## config.mk

```make
export PLATFORM = ihp-sg13g2
export DESIGN_NAME = aes_key_reverser
export DESIGN_NICKNAME = d
export VERILOG_FILES = /design/src/rtl/aes_key_reverser.sv
export SDC_FILE = /design/constraint.sdc
export NUM_CORES = 2
export LEC_CHECK = 0
export BUFFER_PORTS_ARGS = -buffer_cell sg13g2_buf_2
export CAP_MARGIN = 20
export CORE_MARGIN = 22
export CORE_UTILIZATION = 65
export DETAILED_ROUTE_END_ITERATION = 10
export PLACE_DENSITY = 0.8
export SYNTH_ARGS = -nofsm -noshare
export SYNTH_HDL_FRONTEND = slang
export SYNTH_SLANG_ARGS = --single-unit
```

## constraint.sdc

```tcl
create_clock -name clk_i -period 14.21 [get_ports clk_i]
set_input_delay 2.842 -clock clk_i [delete_from_list [all_inputs] [get_ports clk_i]]
set_output_delay 2.842 -clock clk_i [all_outputs]
set_load 0.01 [all_outputs]
```

## src/rtl/aes_key_reverser.sv

```systemverilog
// aes_key_reverser: AES-256 inverse key schedule, emits round keys 14 down to 0 from the RK13/RK14 window.
// Words and bytes are little-endian: word 0 at [31:0], byte 0 of each word at [7:0].
module aes_sbox (
    input  logic [7:0] in_i,
    output logic [7:0] out_o
);
    function automatic logic [7:0] gmul(input logic [7:0] a, input logic [7:0] b);
        logic [7:0] p;
        logic [7:0] x;
        p = 8'h00;
        x = a;
        for (int i = 0; i < 8; i++) begin
            p = b[i] ? p ^ x : p;
            x = {x[6:0], 1'b0} ^ (x[7] ? 8'h1b : 8'h00);
        end
        return p;
    endfunction

    // Multiplicative inverse as a^254, then the affine transform.
    function automatic logic [7:0] sbox(input logic [7:0] a);
        logic [7:0] x2, x3, x12, x15, x240, v;
        x2 = gmul(a, a);
        x3 = gmul(x2, a);
        x12 = gmul(gmul(x3, x3), gmul(x3, x3));
        x15 = gmul(x12, x3);
        x240 = gmul(x15, x15);
        x240 = gmul(x240, x240);
        x240 = gmul(x240, x240);
        x240 = gmul(x240, x240);
        v = gmul(gmul(x240, x12), x2);
        return v ^ {v[6:0], v[7]} ^ {v[5:0], v[7:6]} ^ {v[4:0], v[7:5]} ^ {v[3:0], v[7:4]} ^ 8'h63;
    endfunction

    assign out_o = sbox(in_i);
endmodule

module aes_key_reverser (
    input  logic         clk_i,
    input  logic         rst_ni,
    input  logic         clear_i,
    input  logic         key_valid_i,
    output logic         key_ready_o,
    input  logic [255:0] final_key_i,
    output logic         round_key_valid_o,
    input  logic         round_key_ready_i,
    output logic [127:0] round_key_o,
    output logic [3:0]   round_index_o,
    output logic         last_o
);
    localparam int KEY_W = 256;
    localparam int BLK_W = 128;
    localparam int WORD_W = 32;

    typedef enum logic {IDLE, EMIT} state_t;

    state_t             state_q, state_d;
    logic [KEY_W-1:0]   win_q, win_d;
    logic [3:0]         idx_q, idx_d;
    logic [WORD_W-1:0]  w7, w8, w9, w10, w11, sb_in, sb_out, f_w;
    logic [7:0]         rc;
    logic               even;
    logic [BLK_W-1:0]   prev_rk;

    assign w7  = win_q[4*WORD_W-1:3*WORD_W];
    assign w8  = win_q[5*WORD_W-1:4*WORD_W];
    assign w9  = win_q[6*WORD_W-1:5*WORD_W];
    assign w10 = win_q[7*WORD_W-1:6*WORD_W];
    assign w11 = win_q[8*WORD_W-1:7*WORD_W];
    assign even = ~idx_q[0];
    assign sb_in = even ? {w7[7:0], w7[31:8]} : w7;
    assign rc = even ? 8'(8'h01 << (idx_q[3:1] - 3'd1)) : 8'h00;
    assign f_w = sb_out ^ {24'h0, rc};
    assign prev_rk = idx_q == 4'd1 ? '0 : {w11 ^ w10, w10 ^ w9, w9 ^ w8, w8 ^ f_w};

    for (genvar b = 0; b < 4; b++) begin : g_sbox
        aes_sbox u_sbox (.in_i(sb_in[8*b +: 8]), .out_o(sb_out[8*b +: 8]));
    end

    always_comb begin
        state_d = state_q;
        win_d = win_q;
        idx_d = idx_q;
        if (clear_i) begin
            state_d = IDLE;
        end else if (state_q == IDLE && key_valid_i) begin
            state_d = EMIT;
            win_d = final_key_i;
            idx_d = 4'd14;
        end else if (state_q == EMIT && round_key_ready_i) begin
            state_d = idx_q == 4'd0 ? IDLE : EMIT;
            win_d = idx_q == 4'd0 ? win_q : {win_q[BLK_W-1:0], prev_rk};
            idx_d = idx_q == 4'd0 ? idx_q : idx_q - 4'd1;
        end
    end

    always_ff @(posedge clk_i) begin
        if (!rst_ni) begin
            state_q <= IDLE;
            win_q <= '0;
            idx_q <= '0;
        end else begin
            state_q <= state_d;
            win_q <= win_d;
            idx_q <= idx_d;
        end
    end

    assign key_ready_o = state_q == IDLE;
    assign round_key_valid_o = state_q == EMIT;
    assign round_key_o = win_q[KEY_W-1:BLK_W];
    assign round_index_o = idx_q;
    assign last_o = state_q == EMIT && idx_q == 4'd0;
endmodule
```

==> impl_results.md <==
- Area of the die: 215000 um2
- GPL Wtd Cong: 0.600
- Critical path peak fanout: 8
- Worst Tran Pin Value: 0.873 ns
- Metal3 routed WL: 137000 um
- Placed wire-length estimate: 254000 um
- R2r startpoint: round_index_o[0]
- Filler cells: 9465
- TritonCTS clock tree: built
- HP Class: reg2reg
- Max clock buf depth: 3
- Vias in the first global route: 67200
- Startpoint Class: flop
- Critical path endpoint category: flop
- Top cells by area, synth: xnor2_1 18%, dfrbpq_1 11%, nor2_1 7.2%
- Rel. slew slack: 0.652
- Final setup violation count: 0
- Detailed Routing Iterations Pass 1: 5
- Gr usage total: 0.178
- Detailed-route DRC error count: 0
- HP Start: win_q[92]
- Share of the synthesized area in the top cell type: 0.179
- Syn Inst Count: 10100
- Vias: 73400
- Status: finished, final reports clean
- Post-Syn Area: 114000 um2
- Total global routing overflow: 0
- Seq cells post-synth: 261
- Synth unique cells: 42
- Worst clock skew: 0.0104 ns
- Routed Metal2 length: 136000 um
- Clock latency on the worst-skew pair: 0.27 ns
- Row count: 110
- Placed cell areas: 112000 um2
- Detailed Route Iter0 Violations: 6932
- Critical Path Source: round_index_o[0]
- Htree depth: 3
- Fin crit share: 0.947
- Initial antenna violation count: 1
- Peak Freq: 0.0743 GHz
- Largest net degree at the start of global routing: 9
- Wire length on Metal4: 35900 um
- Layout cell share with drive strength beyond 1: 0.0494
- CP arrival: 13.61 ns
- Fin nets: 10600
- Seq/Total Area, Yosys: 0.112
- Width of the chip: 464 um
- # hold bufs at CTS: 0
- CTS clk-pin slew, worst paths: 0.03 ns
- WS Path Type: reg2reg
- Taps Inserted: 0
- Starting Density: 0.657
- Critical path's most frequent cell: xnor2_1
- # Max-Cap Violations: 0
- Final Critical Period: 13.45 ns
- Largest area contributor in the synthesized netlist: xnor2_1
- Predominant post-synthesis flop cell: dfrbpq_1
- CTS root buf: buf_16
- Non-filler cells, final: 10300
- Finished Cell Area: 115000 um2
- Final Hold Viols: 0
- Synth Warn #: 1
- Max-slew violations: 0
- Final ANT Viol Nets: 0
- Vias/cell: 7.11
- Input/output buffers: 395
- Final wirelength: 310000 um
- Avg Cell Area, Syn: 11.3 um2
- Die height: 464 um
- Required @ worst endpoint: 14.36 ns
- Dpl cells: 10200
- TritonCTS buffer count: 42
- Total I/O pin count: 396
- Syn-to-layout area delta: 0.825%
- Routed length per instance: 30.1 um
- Slowest cell on the critical path: xnor2_1
- Max-fanout violation count: 0
- Clock sink count: 261
- Core ar.: 174000 um2
- Crit path largest cell delay: 0.43 ns
- First-pass GRT wire length: 470000 um
- Inserted Diodes: 0
-- cells by family (layout without fill, tap and decap cells) --
kind of cell           count (synthesis)  count (layout)  share of synthesized area
multiplexers                         242             242                     0.0407
AO/OA/AOI/OAI                       2211            2211                      0.198
other                                  1             261                  0.0000634
XOR/XNOR                            1870            1870                      0.237
buffers and inverters               1701            1651                      0.134
flip-flops                           261             261                      0.112
AND/OR/NAND/NOR                     3826            3826                      0.278
-- cells in the mapped netlist, types with 13 or more instances --
library cell,n
and3_1,57
nand3b_1,48
a21oi_1,798
mux2_1,227
xnor2_1,1409
buf_2,476
nor3_1,342
o21ai_1,724
or4_1,21
and2_1,171
a22oi_1,240
buf_8,68
inv_1,157
or3_1,49
or2_1,102
nand4_1,90
mux4_1,13
nor2b_1,84
buf_1,821
nand2b_1,136
nor2_1,1139
buf_4,174
dfrbpq_1,261
a21o_1,156
nand2_1,1113
a221oi_1,284
nor4_1,66
nand3_1,361
and4_1,25
xor2_1,461
-- final cells by class --
class | count | area [um2] | area share
clock buffers | 50 | 2250 | 0.0195
inverters | 161 | 891 | 0.00772
multi-input cells | 8149 | 86300 | 0.748
flip-flops and latches | 261 | 12800 | 0.111
tie cells | 261 | 1890 | 0.0164
repair buffers | 1440 | 11300 | 0.0975
-- worst paths after layout --
check | depth (start not counted) | slack (ns) | end
setup / recovery | 71 | 0.76 | win_q[19]
hold / removal | 2 | 0.31 | win_q[92]
setup reg to reg | 71 | 0.76 | win_q[19]
hold reg to reg | 2 | 0.31 | win_q[92]
-- per-stage QoR --
step,hold WS (ns),setup slack [ns],utilization,TNS [ns]
after CTS,0.311,0.635,0.657,0
after global placement,0.299,1.12,0.644,0
after detailed placement,0.304,0.728,0.644,0
final,0.314,0.758,0.662,0
after global routing,0.315,-0.0441,0.662,-0.0655
after floorplan,0.291,4.68,-,0
-- layer usage --
layer	part of all wire	vias up	global-route usage
Metal5	0.0049	-	0.0000471
Metal4	0.12	191	0.0173
Metal3	0.44	5496	0.283
Metal2	0.44	33800	0.426
Metal1	-	33800	-
-- state kept, by name, summed over array words and instances (netlist names) --
signal             cells
win_q                256
round_index_o          4
round_key_valid_o      1
-- placed cells by master, fill, tap and decap left out, types with 4 or more instances in the layout --
| master | instances |
|---|---|
| nand2b_1 | 136 |
| or3_1 | 49 |
| nor2b_1 | 84 |
| or4_1 | 21 |
| a221oi_1 | 284 |
| nand4_1 | 90 |
| buf_16 | 49 |
| xnor2_1 | 1409 |
| and4_1 | 25 |
| a22oi_1 | 240 |
| dfrbpq_1 | 261 |
| buf_1 | 1018 |
| mux2_1 | 227 |
| nand2_2 | 4 |
| a21o_1 | 156 |
| or2_1 | 102 |
| mux4_1 | 13 |
| tiehi | 261 |
| nor2_1 | 1139 |
| nor3_2 | 7 |
| a21oi_2 | 7 |
| nand2_1 | 1113 |
| and2_1 | 171 |
| o21ai_1 | 724 |
| xor2_1 | 461 |
| nand3_1 | 361 |
| a21oi_1 | 798 |
| nor4_1 | 65 |
| nor2_2 | 7 |
| nand3b_1 | 48 |
| buf_2 | 419 |
| nor3_1 | 342 |
| nor4_2 | 4 |
| and3_1 | 57 |
| inv_1 | 157 |
-- critical path: cells and delay by family, from the launching register on --
kind / cells / cell delay, ns
xor gates and xnor gates: 20 / 4.23
AOI/OAI and AO/OA: 17 / 3.12
buffers and inverters: 14 / 2.50
and+or+nand+nor: 16 / 2.31
muxes: 4 / 0.94
DFF: 1 / 0.22
-- timing repair --
item / 4_1_cts / 5_1_grt
gates resized for setup: 0 / 1
hold endpoints to repair: 0 / 0
endpoints found under the setup margin: 0 / 30
setup buffers: 0 / 102
Power is not shown: default switching activity piles up to over one toggle a cycle in this logic, so the estimate is an artifact.
